**src/rtl/apb_event_arbiter_if.sv**
```systemverilog
// APB requester-side signal bundle for the event arbiter.
// Handshake: a transfer is offered while psel_o=1; it completes on the first clk edge where psel_o, penable_o and pready_i are all 1.
interface apb_event_arbiter_if;
  logic        psel_o;
  logic        penable_o;
  logic        pwrite_o;
  logic [31:0] paddr_o;
  logic [31:0] pwdata_o;
  logic        pready_i;

  modport master (
    output psel_o, penable_o, pwrite_o, paddr_o, pwdata_o,
    input  pready_i
  );

  modport slave (
    input  psel_o, penable_o, pwrite_o, paddr_o, pwdata_o,
    output pready_i
  );
endinterface

```
**src/rtl/apb_event_arbiter.sv**
```systemverilog
// Turns rising edges on four event lines into round-robin APB writes of a
// per-source sequence word, with sticky overflow flags for lost events.
module apb_event_arbiter #(
  parameter logic [31:0] BASE_ADDR = 32'h0000_1000
) (
  input  logic                       clk,
  input  logic                       reset,
  input  logic [3:0]                 req_i,
  apb_event_arbiter_if.master        apb,
  output logic [3:0]                 grant_o,
  output logic [3:0]                 pending_o,
  output logic [3:0]                 overflow_o,
  output logic [1:0]                 dbg_state
);

  typedef enum logic [1:0] {
    IDLE   = 2'd0,
    SETUP  = 2'd1,
    ACCESS = 2'd2
  } state_t;

  state_t      state;
  state_t      next_state;
  logic [3:0]  req_q;
  logic [3:0]  evt;
  logic [3:0]  pending;
  logic [3:0]  pending_next;
  logic [3:0]  overflow;
  logic [3:0]  grant;
  logic [3:0]  clr;
  logic [1:0]  owner;
  logic [1:0]  rr_ptr;
  logic [1:0]  winner;
  logic [1:0]  cand;
  logic        found;
  logic        complete;
  logic [7:0]  seq [4];

  assign evt      = req_i & ~req_q;
  assign complete = (state == ACCESS) && apb.pready_i;
  assign clr      = complete ? (4'b0001 << owner) : 4'b0000;
  // A fresh event on the completing source re-arms it rather than being lost.
  assign pending_next = evt | (pending & ~clr);

  always_comb begin
    winner = rr_ptr;
    found  = 1'b0;
    cand   = rr_ptr;
    for (int k = 0; k < 4; k++) begin
      cand = rr_ptr + 2'(k);
      if (!found && pending[cand]) begin
        winner = cand;
        found  = 1'b1;
      end
    end
  end

  always_ff @(posedge clk) begin
    if (reset) state <= IDLE;
    else       state <= next_state;
  end

  always_comb begin
    next_state = state;
    case (state)
      IDLE:    if (|pending) next_state = SETUP;
      SETUP:   next_state = ACCESS;
      ACCESS:  if (apb.pready_i) next_state = IDLE;
      default: next_state = IDLE;
    endcase
  end

  // req_q tracks req_i even in reset so a line held high never looks like a new edge.
  always_ff @(posedge clk) begin
    req_q <= req_i;
    if (reset) begin
      pending  <= '0;
      overflow <= '0;
      grant    <= '0;
      owner    <= '0;
      rr_ptr   <= '0;
      for (int i = 0; i < 4; i++) seq[i] <= '0;
    end else begin
      pending  <= pending_next;
      overflow <= overflow | (evt & pending & ~clr);
      if (state == IDLE && |pending) begin
        grant <= 4'b0001 << winner;
        owner <= winner;
      end
      if (complete) begin
        seq[owner] <= seq[owner] + 8'd1;
        rr_ptr     <= owner + 2'd1;
        grant      <= '0;
      end
    end
  end

  always_comb begin
    apb.psel_o    = 1'b0;
    apb.penable_o = 1'b0;
    apb.pwrite_o  = 1'b0;
    apb.paddr_o   = '0;
    apb.pwdata_o  = '0;
    if (state == SETUP || state == ACCESS) begin
      apb.psel_o    = 1'b1;
      apb.penable_o = (state == ACCESS);
      apb.pwrite_o  = 1'b1;
      apb.paddr_o   = BASE_ADDR + {28'h0, owner, 2'b00};
      apb.pwdata_o  = {16'h0, seq[owner], 6'h0, owner};
    end
  end

  assign grant_o    = grant;
  assign pending_o  = pending;
  assign overflow_o = overflow;
  assign dbg_state  = state;

endmodule

```
**src/flat_wrapper.sv**
```systemverilog
// flat-port wrapper written by rule: the top's interface ports become plain ports
module apb_event_arbiter_flat 
#(
  parameter logic [31:0] BASE_ADDR = 32'h0000_1000
)
  (clk, reset, req_i, grant_o, pending_o, overflow_o, dbg_state, apb_psel_o, apb_penable_o, apb_pwrite_o, apb_paddr_o, apb_pwdata_o, apb_pready_i);
  apb_event_arbiter_if apb_i ();
  input  logic clk;
  input  logic reset;
  input  logic [3:0] req_i;
  output logic [3:0] grant_o;
  output logic [3:0] pending_o;
  output logic [3:0] overflow_o;
  output logic [1:0] dbg_state;
  output wire logic [$bits(apb_i.psel_o)-1:0] apb_psel_o;
  output wire logic [$bits(apb_i.penable_o)-1:0] apb_penable_o;
  output wire logic [$bits(apb_i.pwrite_o)-1:0] apb_pwrite_o;
  output wire logic [$bits(apb_i.paddr_o)-1:0] apb_paddr_o;
  output wire logic [$bits(apb_i.pwdata_o)-1:0] apb_pwdata_o;
  input wire logic [$bits(apb_i.pready_i)-1:0] apb_pready_i;
  assign apb_psel_o = apb_i.psel_o;
  assign apb_penable_o = apb_i.penable_o;
  assign apb_pwrite_o = apb_i.pwrite_o;
  assign apb_paddr_o = apb_i.paddr_o;
  assign apb_pwdata_o = apb_i.pwdata_o;
  assign apb_i.pready_i = apb_pready_i;
  apb_event_arbiter #(.BASE_ADDR(BASE_ADDR)) u_core (.clk(clk), .reset(reset), .req_i(req_i), .apb(apb_i), .grant_o(grant_o), .pending_o(pending_o), .overflow_o(overflow_o), .dbg_state(dbg_state));
endmodule
```
**config.mk**
```make
export PLATFORM = asap7
export DESIGN_NAME = apb_event_arbiter_flat
export DESIGN_NICKNAME = d
export VERILOG_FILES = /design/src/rtl/apb_event_arbiter_if.sv /design/src/rtl/apb_event_arbiter.sv /design/src/flat_wrapper.sv
export SDC_FILE = /design/constraint.sdc
export NUM_CORES = 1
export LEC_CHECK = 0
export ABC_AREA = 0
export BUFFER_PORTS_ARGS = -buffer_cell BUFx4_ASAP7_75t_R
export CELL_PAD_IN_SITES_DETAIL_PLACEMENT = 1
export CELL_PAD_IN_SITES_GLOBAL_PLACEMENT = 2
export CORE_ASPECT_RATIO = 1.75
export CORE_MARGIN = 1.5
export CORE_UTILIZATION = 25
export CORNER = WC
export CTS_BUF_LIST = BUFx4_ASAP7_75t_R BUFx8_ASAP7_75t_R
export CTS_CLUSTER_SIZE = 30
export DETAILED_ROUTE_END_ITERATION = 12
export PLACE_DENSITY_LB_ADDON = 0.1
export SYNTH_ARGS = -nofsm -noshare
export SYNTH_HDL_FRONTEND = slang
export SYNTH_SLANG_ARGS = --single-unit
```
**constraint.sdc**
```tcl
# times in ps, capacitances in fF
create_clock -name clk -period 691 [get_ports clk]
set_input_delay 138.2 -clock clk [delete_from_list [all_inputs] [get_ports clk]]
set_output_delay 138.2 -clock clk [all_outputs]
set_load 1 [all_outputs]
```
=== Word level (Yosys, flattened, before mapping) ===
Memory sizes are Yosys's and may differ from the RTL's. A register that Yosys moved wholly into a read port is not among the register bits.
Index checks and enable logic that the tools add are counted.

* Flip-flop bits (word level): 22
* Word-level logic and storage cells: 78
* Output and inout bits: 81
* Memory bits (writable): 32
* Memories kept: 1

{| class="wikitable"
|+ Memories
! memory !! words !! bits a word !! read ports !! clocked after Yosys merged registers in !! wr ports !! RTL line !! RTL
|-
| u_core.seq || 4 || 8 || 1 || 1 || 4 || apb_event_arbiter.sv:37 || <nowiki>logic [7:0] seq [4];</nowiki>
|}

* Add/sub/neg operators: 6
* Mux-type cells: 32
* Magnitude comparators: 4
* Eq/ne operators: 4
* Shift operators: 2
* Bitwise gates (word level): 8
* Reduce and logical (&&, ||, !) cells: 14

{| class="wikitable"
|+ Operators with widths
! kind !! number
|-
| 32-bit 2-to-1 mux || 1
|-
| 4-bit AND || 4
|-
| 16-bit 2-to-1 mux || 1
|-
| 2-bit 2-to-1 mux || 8
|-
| 1-bit 2-to-1 mux || 15
|-
| 13-bit by 4-bit adder with 14-bit output, first input constant || 1
|-
| 2-bit by 3-bit less-than comparator with 1-bit output, second input constant || 4
|-
| 8-bit by 1-bit adder with 8-bit output, second input constant || 1
|-
| 1-bit binary-select mux with 2-bit select || 4
|-
| 8-bit 2-to-1 mux || 1
|-
| 4-bit inverter || 2
|-
| 4-bit bitwise OR || 2
|-
| 8-bit OR reduction || 1
|-
| 1-bit by 2-bit << shifter with 4-bit output, first input constant || 2
|-
| 2-bit one-hot mux with 3 select lines || 1
|-
| 1-bit logical AND || 5
|-
| 2-bit by 1-bit adder with 2-bit output, second input constant || 2
|-
| 2-bit adder, second input constant || 2
|-
| 4-bit 2-to-1 mux || 1
|-
| 4-bit OR reduction || 1
|-
| 1-bit logical NOT || 3
|-
| 2-bit by 1-bit equality test with 1-bit output, second input constant || 1
|-
| 2-bit equality test, second input constant || 1
|-
| 2-bit logical NOT || 1
|-
| other kinds (5) || 5
|}

=== Depth between registers and ports, before layout ===
Gate-level depths: netlist of run 1.

* Depth after elaboration: 14
* Mapped depth: 8
* Mapped depth without buffers: 6

=== Worst setup path before layout of run 1 ===
No wires, ideal clock.

* Path kind: reg2reg
* From: register (tool-made name)
* To: memory u_core.seq[2][7]
* Buffers on the path: 2
* Cell stages (with the launch flop): 9
* Library setup time: 27.3 ps
* Clock period less this slack: 479.1 ps
* Path slack: 211.9 ps
* Data arrival time: 451.8 ps
* Cells stage by stage: DFFHQNx1 BUFx12f NAND2x1 OA211x2 OA222x2 AND5x2 XNOR2x1 AO32x1 BUFx3

{| class="wikitable"
|+ RTL lines
! what !! RTL line
|-
| end: declaration || apb_event_arbiter.sv:37
|}

==> flow_metrics.tcl, run 1 <==
set metrics [dict create \
    clock_skew_ps 6.33 \
    die_height_um 20.9 \
    fin_crit_ps 649 \
    finalCoreUtilization_pct 27.5 \
    post_synth_inst_count 395 \
    synth-warning-count 1 \
    path_max_fanout 32 \
    place_area_um2 48.4 \
    synth_area_um2 45.7 \
    crit_path_end_kind "output port" \
    final_cell_area_um2 49.3 \
    area_growth_pct 7.75 \
    detail_route.wl_per_cell_um 2.17 \
    cts_resized 0 \
    main_combinational_cell_family_by_area_after_synthesis "compound AO/OA/AOI/OAI gates" \
    cts_num_sinks 56 \
    ratio_of_routed_vias_to_standard_cells 5.61 \
    vias 2963 \
    holdCritStartpoint "req_i[0]" \
    core_box_area_um2 179 \
    grt_max_degree 33 \
    cts_tree "built" \
    critPathRequiredTime_ps 553 \
    m4_length_um 74 \
    postRouteWirelength_um 1150 \
    tritoncts.num_buffers 5 \
    grt_remaining_overflow 0 \
    floorplan.rows 65 \
    avgSynthCellArea_um2 0.116 \
    holdWs_ps 59.8 \
    grt_pass1_wl_um 1740 \
    leakage_component_of_the_power_nw 620 \
    layout_common_cells "55 x DFFHQNx1_ASAP7_75t_R, 51 x INVx1_ASAP7_75t_R, 51 x TIELOx1_ASAP7_75t_R, 41 x BUFx4_ASAP7_75t_R, 25 x AND2x2_ASAP7_75t_R" \
    synth-simple-area-share_pct 20.9 \
    yosys-top-cells-area "DFFHQNx1_ASAP7_75t_R 36%, BUFx2_ASAP7_75t_R 14%, OA211x2_ASAP7_75t_R 5.4%, INVx1_ASAP7_75t_R 4.9%, AND2x2_ASAP7_75t_R 4.8%" \
    place.detailed.hpwl_um 913 \
    ir_drop_mv 0.949 \
    drive_gt1_share_pct 29.9 \
    timing.hold.worst_endpoint "u_core.req_q[0]" \
    m3_wirelength_um 610 \
    overall_global_routing_usage_pct 5.08 \
    grt_pass1_vias 2965 \
    first_pass_iteration_count_of_the_detailed_router 2 \
    post_synth_fa_ha_maj_area_fraction_pct 0 \
    clock_tree.htree_level_count 2 \
    worst_hold_path.num_cells 1 \
    post-route-period-util_pct 94.0 \
    timing.final.setup_violations 0 \
    die_area_um2 276 \
    numPortBuffers 36 \
    place.gp.congestion 0.502 \
    die_w_um 13.2 \
    clk_latency_ps 88 \
    wl_m2_um 427 \
    rsz0062_at_grt "false" \
    timing_worst_setup_path_type "register to output port" \
    arrival_ps 511 \
    share_of_the_synthesized_area_in_the_top_cell_type_pct 35.7 \
    outcome "finished, final reports clean" \
    tightest_slew_ps 216 \
    cts.hold.buffers_added 0 \
    synth_compound_gate_area_share_pct 21.2 \
    cts.repair_timing.setup_buffer_count 0 \
    hold_viol 0 \
    max_clock_freq_mhz 1540 \
    dr.first_iter.drc_count 95 \
    final_common_cell "DFFHQNx1_ASAP7_75t_R" \
    synth.ff_latch_count 56 \
    cell_variety_after_synth 35 \
    worstHoldPathType "input port to register" \
    p_per_area_mw_per_mm2 3330 \
    nets 404 \
    cts_root_buffer "BUFx4_ASAP7_75t_R" \
    ant_nets 0 \
    setup_total_negative_slack_ps 0 \
    synth_sequential_area_ratio_pct 35.7 \
    design.portCount 88 \
    finalMaxSlewViolations 0 \
    synth-xor-area-share_pct 1.82 \
    clock_path_buffers 2 \
    antenna_cells_inserted 0 \
    worst-r2r-cell-count 6 \
    r2r_end "u_core.seq[0][7]" \
    post-synth-top-area-cell "DFFHQNx1_ASAP7_75t_R" \
    r2r_setup_slack_ps 149 \
    start_util_pct 25.5 \
    clk_transition_reported_paths_ps 49 \
    worst_slew_margin_rel_pct 32.5 \
    post-route-drc-count 0 \
    drv.max_cap_violation_count 0 \
    start_kind "register" \
]
[cells in the mapped netlist]
cell type / number
BUFx12f_ASAP7_75t_R: 1
AO22x1_ASAP7_75t_R: 4
BUFx3_ASAP7_75t_R: 3
AND3x1_ASAP7_75t_R: 13
BUFx6f_ASAP7_75t_R: 1
AND4x2_ASAP7_75t_R: 1
AND5x2_ASAP7_75t_R: 1
NOR2x1_ASAP7_75t_R: 20
AO32x1_ASAP7_75t_R: 16
AOI221x1_ASAP7_75t_R: 1
NOR3x1_ASAP7_75t_R: 1
OAI22x1_ASAP7_75t_R: 1
NAND2x1_ASAP7_75t_R: 24
XOR2x1_ASAP7_75t_R: 1
BUFx4f_ASAP7_75t_R: 1
AO21x1_ASAP7_75t_R: 14
XNOR2x2_ASAP7_75t_R: 2
OA222x2_ASAP7_75t_R: 1
INVx1_ASAP7_75t_R: 51
OAI21x1_ASAP7_75t_R: 4
AND4x1_ASAP7_75t_R: 5
XOR2x2_ASAP7_75t_R: 1
AOI21x1_ASAP7_75t_R: 1
AND2x2_ASAP7_75t_R: 25
XNOR2x1_ASAP7_75t_R: 1
BUFx2_ASAP7_75t_R: 86
DFFHQNx1_ASAP7_75t_R: 56
OR2x2_ASAP7_75t_R: 4
AO33x2_ASAP7_75t_R: 1
OA211x2_ASAP7_75t_R: 21
TIELOx1_ASAP7_75t_R: 1
AOI22x1_ASAP7_75t_R: 3
AO221x1_ASAP7_75t_R: 2
OR3x1_ASAP7_75t_R: 11
OA21x2_ASAP7_75t_R: 16
[worst max-delay path by stage]
| stage | start | to | slack [ps] | cells past startpoint |
|---|---|---|---|---|
| finish | register | apb_pwdata_o[11] | 42 | 5 |
| global route | register | apb_pwdata_o[11] | 21 | 5 |
| CTS | register | apb_pwdata_o[11] | 40 | 5 |
| detailed placement | register | apb_pwdata_o[14] | 147 | 5 |
| global placement | register | apb_pwdata_o[14] | 150 | 4 |
| floorplan | register | u_core.seq[2][7] | 212 | 8 |
[layer usage]
metal	GRT usage, %	part of all wire [%]	vias up
M7	0	0	-
M6	0	0	0
M5	1.42	3.0	0
M4	1.84	6.5	33
M3	11.5	53	125
M2	9.62	37	1618
M1	-	-	1187
[sequential cells by signal, indices dropped and copies added (netlist names), named ones only]
| register | flops |
|---|---|
| u_core.rr_ptr | 2 |
| u_core.owner | 2 |
| u_core.grant_o | 4 |
| u_core.seq | 32 |
| u_core.dbg_state | 2 |
| u_core.overflow_o | 4 |
| u_core.req_q | 4 |
| u_core.pending_o | 4 |
[kinds of logic after synthesis]
kind of cell | count (synthesis)
DFF | 56
buffers and inverters | 143
and+or+nand+nor | 105
AOI/OAI and AO/OA | 85
xor gates and xnor gates | 5
other | 1
[metrics by stage]
step | cells | setup WS (ps) | total power, mW
2_1_floorplan | 445 | 212 | 0.122
4_1_cts | 528 | 39.9 | 0.167
3_3_place_gp | 520 | 150 | 0.127
6_report | 528 | 41.6 | 0.164
5_1_grt | 528 | 21.1 | 0.171
3_5_place_dp | 520 | 147 | 0.127
[layout make-up]
cell class                 count  area (µm²)
fill                         997         130
multi-input combinational    195        20.1
sequential                    56        16.3
tap                          130        3.79
timing repair buffer          37        3.75
inverter                      51        2.23
tie                           51        2.23
clock buffer                   6       0.685
clock inverter                 2       0.175
[worst max-delay path: stages (launching register included)]
cell,delay (ps)
DFFHQNx2_ASAP7_75t_R,185
NAND2x1_ASAP7_75t_R,27
OA211x2_ASAP7_75t_R,62
AO21x1_ASAP7_75t_R,58
AND2x2_ASAP7_75t_R,43
BUFx4_ASAP7_75t_R,40
[where the power goes]
group / switching, mW / internal [mW]
Combinational: 0.0197 / 0.0182
Sequential: 0.00510 / 0.0793
Clock: 0.0257 / 0.0154
No activity file was read; power rests on OpenSTA's default activity.
==> inputs of run 2 (changes only) <==
--- a/config.mk
+++ b/config.mk
@@ -16,6 +16,7 @@
 export CTS_BUF_LIST = BUFx4_ASAP7_75t_R BUFx8_ASAP7_75t_R
 export CTS_CLUSTER_SIZE = 30
 export DETAILED_ROUTE_END_ITERATION = 12
+export MAX_ROUTING_LAYER = M5
 export PLACE_DENSITY_LB_ADDON = 0.1
 export SYNTH_ARGS = -nofsm -noshare
 export SYNTH_HDL_FRONTEND = slang
==> run 2 against run 1 <==
Fmax about the same. Critical path depth unchanged. Flip-flop and latch count unchanged. Global-route usage increased by 1.6 points. Worst setup slack improved by 0.083 ps. Core utilization decreased by 0.073 points. Clock skew decreased by 0.49 ps. Power decreased by 2.2%. Critical path type unchanged.
==> flow_metrics.tcl, run 2 (synthesized netlist as in run 1, its figures left out) <==
set metrics [dict create \
    postRouteWirelength_um 1160 \
    cts_num_sinks 56 \
    m4_length_um 64 \
    start_kind "register" \
    clk_latency_ps 88 \
    leakage_component_of_the_power_nw 617 \
    cts_tree "built" \
    grt_max_degree 33 \
    outcome "finished, final reports clean" \
    die_area_um2 276 \
    worst_hold_path.num_cells 1 \
    routed.top_layer "M5" \
    detail_route.wl_per_cell_um 2.19 \
    hold_viol 0 \
    holdWs_ps 59.4 \
    first_pass_iteration_count_of_the_detailed_router 4 \
    post-route-drc-count 0 \
    place.gp.congestion 0.535 \
    grt_remaining_overflow 0 \
    crit_path_top_delay_cell "DFFHQNx2_ASAP7_75t_R" \
    ff_latch_area_um2 16.3 \
    floorplan.rows 65 \
    cts_root_buffer "BUFx4_ASAP7_75t_R" \
    p_per_area_mw_per_mm2 3260 \
    r2r_setup_slack_ps 151 \
    ratio_of_routed_vias_to_standard_cells 5.52 \
    grt_pass1_vias 3005 \
    worstHoldPathType "input port to register" \
    holdCritStartpoint "req_i[0]" \
    ir_drop_mv 1.06 \
    vias 2916 \
    core_box_area_um2 179 \
    dpl.cell_count 520 \
    filler_cell_count 994 \
    setup_total_negative_slack_ps 0 \
    tightest_slew_ps 220 \
    largest_reg_flops 32 \
    worst_path_largest_cell_delay_ps 186 \
    register_ranked_first_by_flip_flop_count "u_core.seq" \
    cts.hold.buffers_added 0 \
    rsz0062_at_grt "false" \
    grt_pass1_wl_um 1740 \
    critPathRequiredTime_ps 553 \
    clk_transition_reported_paths_ps 50 \
    cts.repair_timing.setup_buffer_count 0 \
    place.detailed.hpwl_um 915 \
    finalMaxSlewViolations 0 \
    instances_no_fill 528 \
    clock_skew_ps 5.84 \
    timing_worst_setup_path_type "register to output port" \
    layout_common_cells "55 x DFFHQNx1_ASAP7_75t_R, 51 x INVx1_ASAP7_75t_R, 51 x TIELOx1_ASAP7_75t_R, 41 x BUFx4_ASAP7_75t_R, 25 x AND2x2_ASAP7_75t_R" \
    crit_path_end_kind "output port" \
    worst_slew_margin_rel_pct 31.2 \
    nets 404 \
    path_max_fanout 32 \
    numPortBuffers 36 \
    timing.final.setup_violations 0 \
    arrival_ps 511 \
    fin_crit_ps 649 \
    dr.first_iter.drc_count 85 \
    die_height_um 20.9 \
    antenna_cells_inserted 0 \
    design.portCount 88 \
    final_common_cell "DFFHQNx1_ASAP7_75t_R" \
    multi_input_area_um2 20.1 \
    timing.hold.worst_endpoint "u_core.req_q[0]" \
    clock_path_buffers 2 \
    m3_wirelength_um 606 \
    die_w_um 13.2 \
    finalCoreUtilization_pct 27.4 \
    drv.max_cap_violation_count 0 \
    tritoncts.num_buffers 5 \
    post-route-period-util_pct 94.0 \
    area_growth_pct 7.46 \
    clock_tree.htree_level_count 2 \
    cp.buffers_inverters 1 \
    cts_resized 0 \
    max_clock_freq_mhz 1540 \
    overall_global_routing_usage_pct 6.68 \
    r2r_end "u_core.seq[3][7]" \
    wl_m2_um 436 \
    crit_path_cell_trace "NAND2x1 -> OA211x2 -> AO21x1 -> AND2x2 -> BUFx4" \
    drive_gt1_share_pct 29.9 \
    worst-r2r-cell-count 6 \
    start_util_pct 25.5 \
    ant_nets 0 \
    critical_path.top_delay_family "flip-flops" \
]
run 2: cell count changes in the layout (fill, tap and decap cells not counted):
cell / change
BUFx8_ASAP7_75t_R: -1
INVx2_ASAP7_75t_R: +2
INVx4_ASAP7_75t_R: -2
INVx5_ASAP7_75t_R: +1
run 2: worst reg2reg max path, stage delays in order, from the launching register on:
cell and delay (ps):
DFFHQNx2_ASAP7_75t_R 187, NAND2x1_ASAP7_75t_R 43, OA211x2_ASAP7_75t_R 56, OA222x2_ASAP7_75t_R 73, AND5x2_ASAP7_75t_R 77, XNOR2x1_ASAP7_75t_R 44, AO32x1_ASAP7_75t_R 41
run 2: routing by layer:
metal  vias up  global-route usage, %
M2        1579                   9.92
M6           0                      -
M5           0                   1.83
M4          32                   1.47
M7           -                      -
M1        1188                      -
M3         117                   11.5
run 2: how the worst max path moves through the flow:
stage | end | slack [ps] | cells past startpoint
after detailed placement | apb_pwdata_o[14] | 146 | 5
final | apb_pwdata_o[11] | 42 | 5
after global routing | apb_pwdata_o[11] | 15 | 5
after floorplan | u_core.seq[2][7] | 212 | 8
after CTS | apb_pwdata_o[11] | 38 | 5
after global placement | apb_pwdata_o[14] | 150 | 4
run 2: layout make-up:
type	instances	area share, %
multi-input cells	195	40.8
flip-flops and latches	56	33.3
well taps	130	7.71
repair buffers	37	7.62
inverters	51	4.54
tie cells	51	4.54
clock buffers	5	1.04
clock inverters	3	0.445
run 2: metrics by stage:
step	area (µm²)	worst slack [ps]	power (mW)
after floorplan	47.9	212	0.122
after global placement	48.4	150	0.127
after detailed placement	48.4	146	0.127
after CTS	49.1	37.6	0.163
after global routing	49.1	15.2	0.168
final	49.1	41.7	0.160
run 2: power by group:
part	switching, mW	internal [mW]	total (mW)
combinational	0.0198	0.0182	0.0385
sequential	0.00515	0.0793	0.0846
clock	0.0255	0.0118	0.0373
==> inputs of run 3 (changes only) <==
--- a/config.mk
+++ b/config.mk
@@ -7,11 +7,12 @@
 export LEC_CHECK = 0
 export ABC_AREA = 0
 export BUFFER_PORTS_ARGS = -buffer_cell BUFx4_ASAP7_75t_R
+export CAP_MARGIN = 30
 export CELL_PAD_IN_SITES_DETAIL_PLACEMENT = 1
 export CELL_PAD_IN_SITES_GLOBAL_PLACEMENT = 2
 export CORE_ASPECT_RATIO = 1.75
 export CORE_MARGIN = 1.5
-export CORE_UTILIZATION = 25
+export CORE_UTILIZATION = 37
 export CORNER = WC
 export CTS_BUF_LIST = BUFx4_ASAP7_75t_R BUFx8_ASAP7_75t_R
 export CTS_CLUSTER_SIZE = 30
==> run 3 against run 2 <==
Fmax increased by 0.93%. Highest routed layer unchanged. Die area shrank 27%. First-iteration DRC count is 29% lower.
==> flow_metrics.tcl, run 3 (synthesized netlist as in run 1, its figures left out) <==
set metrics [dict create \
    outcome "finished, final reports clean" \
    timing_worst_setup_path_type "register to output port" \
    post-route-drc-count 0 \
    vias 2969 \
    crit_path_cell_trace "OA211x2 -> AO21x1 -> AND2x2 -> BUFx4" \
    m4_length_um 49 \
    post-route-period-util_pct 93.1 \
    detail_route.wl_per_cell_um 2.02 \
    tritoncts.num_buffers 5 \
    clk_latency_ps 88 \
    arrival_ps 505 \
    final_common_cell "DFFHQNx1_ASAP7_75t_R" \
    setup_total_negative_slack_ps 0 \
    worst_slew_margin_rel_pct 34.2 \
    grt_max_degree 33 \
    post-route-worst-setup-slack_ps 47.7 \
    holdCritStartpoint "req_i[0]" \
    ratio_of_routed_vias_to_standard_cells 5.87 \
    cp.buffers_inverters 1 \
    grt_remaining_overflow 0 \
    drv.max_cap_violation_count 0 \
    cts_resized 0 \
    fin_crit_ps 643 \
    floorplan.rows 54 \
    nets 404 \
    ir_drop_mv 0.905 \
    start_util_pct 37.5 \
    timing.final.setup_violations 0 \
    cts_root_buffer "BUFx4_ASAP7_75t_R" \
    seqPwrFrac_pct 52.3 \
    r2r_end "u_core.seq[3][7]" \
    intPower_uw 111 \
    wl_m2_um 401 \
    antenna_cells_inserted 0 \
    clock_path_buffers 2 \
    layout_common_cells "55 x DFFHQNx1_ASAP7_75t_R, 51 x INVx1_ASAP7_75t_R, 51 x TIELOx1_ASAP7_75t_R, 42 x BUFx4_ASAP7_75t_R, 25 x AND2x2_ASAP7_75t_R" \
    crit_path_end_kind "output port" \
    die_w_um 11.4 \
    ant_nets 0 \
    cts.hold.buffers_added 0 \
    postRouteWirelength_um 1020 \
    p_per_area_mw_per_mm2 3330 \
    die_height_um 17.7 \
    place.detailed.hpwl_um 798 \
    drive_gt1_share_pct 29.9 \
    die_area_um2 202 \
    grt_pass1_vias 3104 \
    clkPwrFrac_pct 24.1 \
    place.gp.congestion 0.568 \
    r2r_setup_slack_ps 157 \
    critical_path.top_delay_family "flip-flops" \
    worstHoldPathType "input port to register" \
    timing.hold.worst_endpoint "u_core.req_q[0]" \
    tightest_slew_ps 211 \
    dr.first_iter.drc_count 60 \
    numPortBuffers 36 \
    cts_num_sinks 56 \
    register_ranked_first_by_flip_flop_count "u_core.seq" \
    worst_hold_path.num_cells 1 \
    crit_path_top_delay_cell "DFFHQNx2_ASAP7_75t_R" \
    clk_transition_reported_paths_ps 48 \
    design.portCount 88 \
    worst_path_largest_cell_delay_ps 186 \
    critPathRequiredTime_ps 553 \
    rsz0062_at_grt "false" \
    area_growth_pct 6.22 \
    proportion_of_power_drawn_by_combinational_gates_pct 23.6 \
    first_pass_iteration_count_of_the_detailed_router 4 \
    leakage_component_of_the_power_nw 619 \
    finalMaxSlewViolations 0 \
    grt_pass1_wl_um 1550 \
    largest_reg_flops 32 \
    worst-r2r-cell-count 6 \
    m3_wirelength_um 517 \
    swShare_pct 30.9 \
    clock_skew_ps 6.94 \
    max_clock_freq_mhz 1550 \
    hold_viol 0 \
    clock_tree.htree_level_count 2 \
    start_kind "register" \
    overall_global_routing_usage_pct 7.85 \
    core_box_area_um2 122 \
    path_max_fanout 32 \
    cts.repair_timing.setup_buffer_count 0 \
    placement.setup.worst_slack_ps 147 \
    netSwitchingPower_uw 50.0 \
    cts_tree "built" \
]
-- run 3: worst max-delay path by stage --
stage	to	cells past startpoint	slack (ps)	from
5_1_grt	apb_pwdata_o[11]	5	20	register
4_1_cts	apb_pwdata_o[14]	5	41	register
3_5_place_dp	apb_pwdata_o[14]	5	147	register
2_1_floorplan	u_core.seq[2][7]	8	212	register
3_3_place_gp	apb_pwdata_o[14]	4	152	register
6_report	apb_pwdata_o[11]	4	48	register
-- run 3: power groups by stage --
stage	Clock [mW]	Combinational, mW	Sequential, mW
after floorplan	0	0.0364	0.0855
after global placement	0	0.0383	0.0879
after detailed placement	0	0.0383	0.0880
after CTS	0.0397	0.0385	0.0847
after global routing	0.0418	0.0407	0.0851
final	0.0391	0.0382	0.0846
-- run 3: layer usage --
layer	part of all wire, %	global-route usage (%)	up-vias
M2	39	11.9	1593
M6	0	-	0
M7	0	-	-
M4	4.8	1.73	46
M5	5.3	2.67	0
M3	51	12.9	141
M1	-	-	1189
-- run 3: area by class of cell --
type	count	area [µm²]
inverter	51	2.23
multi-input combinational	195	20.1
clock inverter	2	0.190
timing repair buffer	37	3.75
tie	51	2.23
clock buffer	6	0.612
sequential	56	16.3
tap	108	3.15
fill	803	73.5
-- run 3: metrics by stage --
step / area, µm² / util, % / power (mW) / cells / hold slack (ps)
3_5_place_dp: 47.8 / 39.2 / 0.126 / 498 / 93.6
5_1_grt: 48.6 / 39.8 / 0.168 / 506 / 55.5
2_1_floorplan: 47.9 / - / 0.122 / 445 / 88.5
4_1_cts: 48.6 / 39.8 / 0.163 / 506 / 59.2
3_3_place_gp: 47.8 / 39.2 / 0.126 / 498 / 93.2
6_report: 48.6 / 39.8 / 0.162 / 506 / 60.8
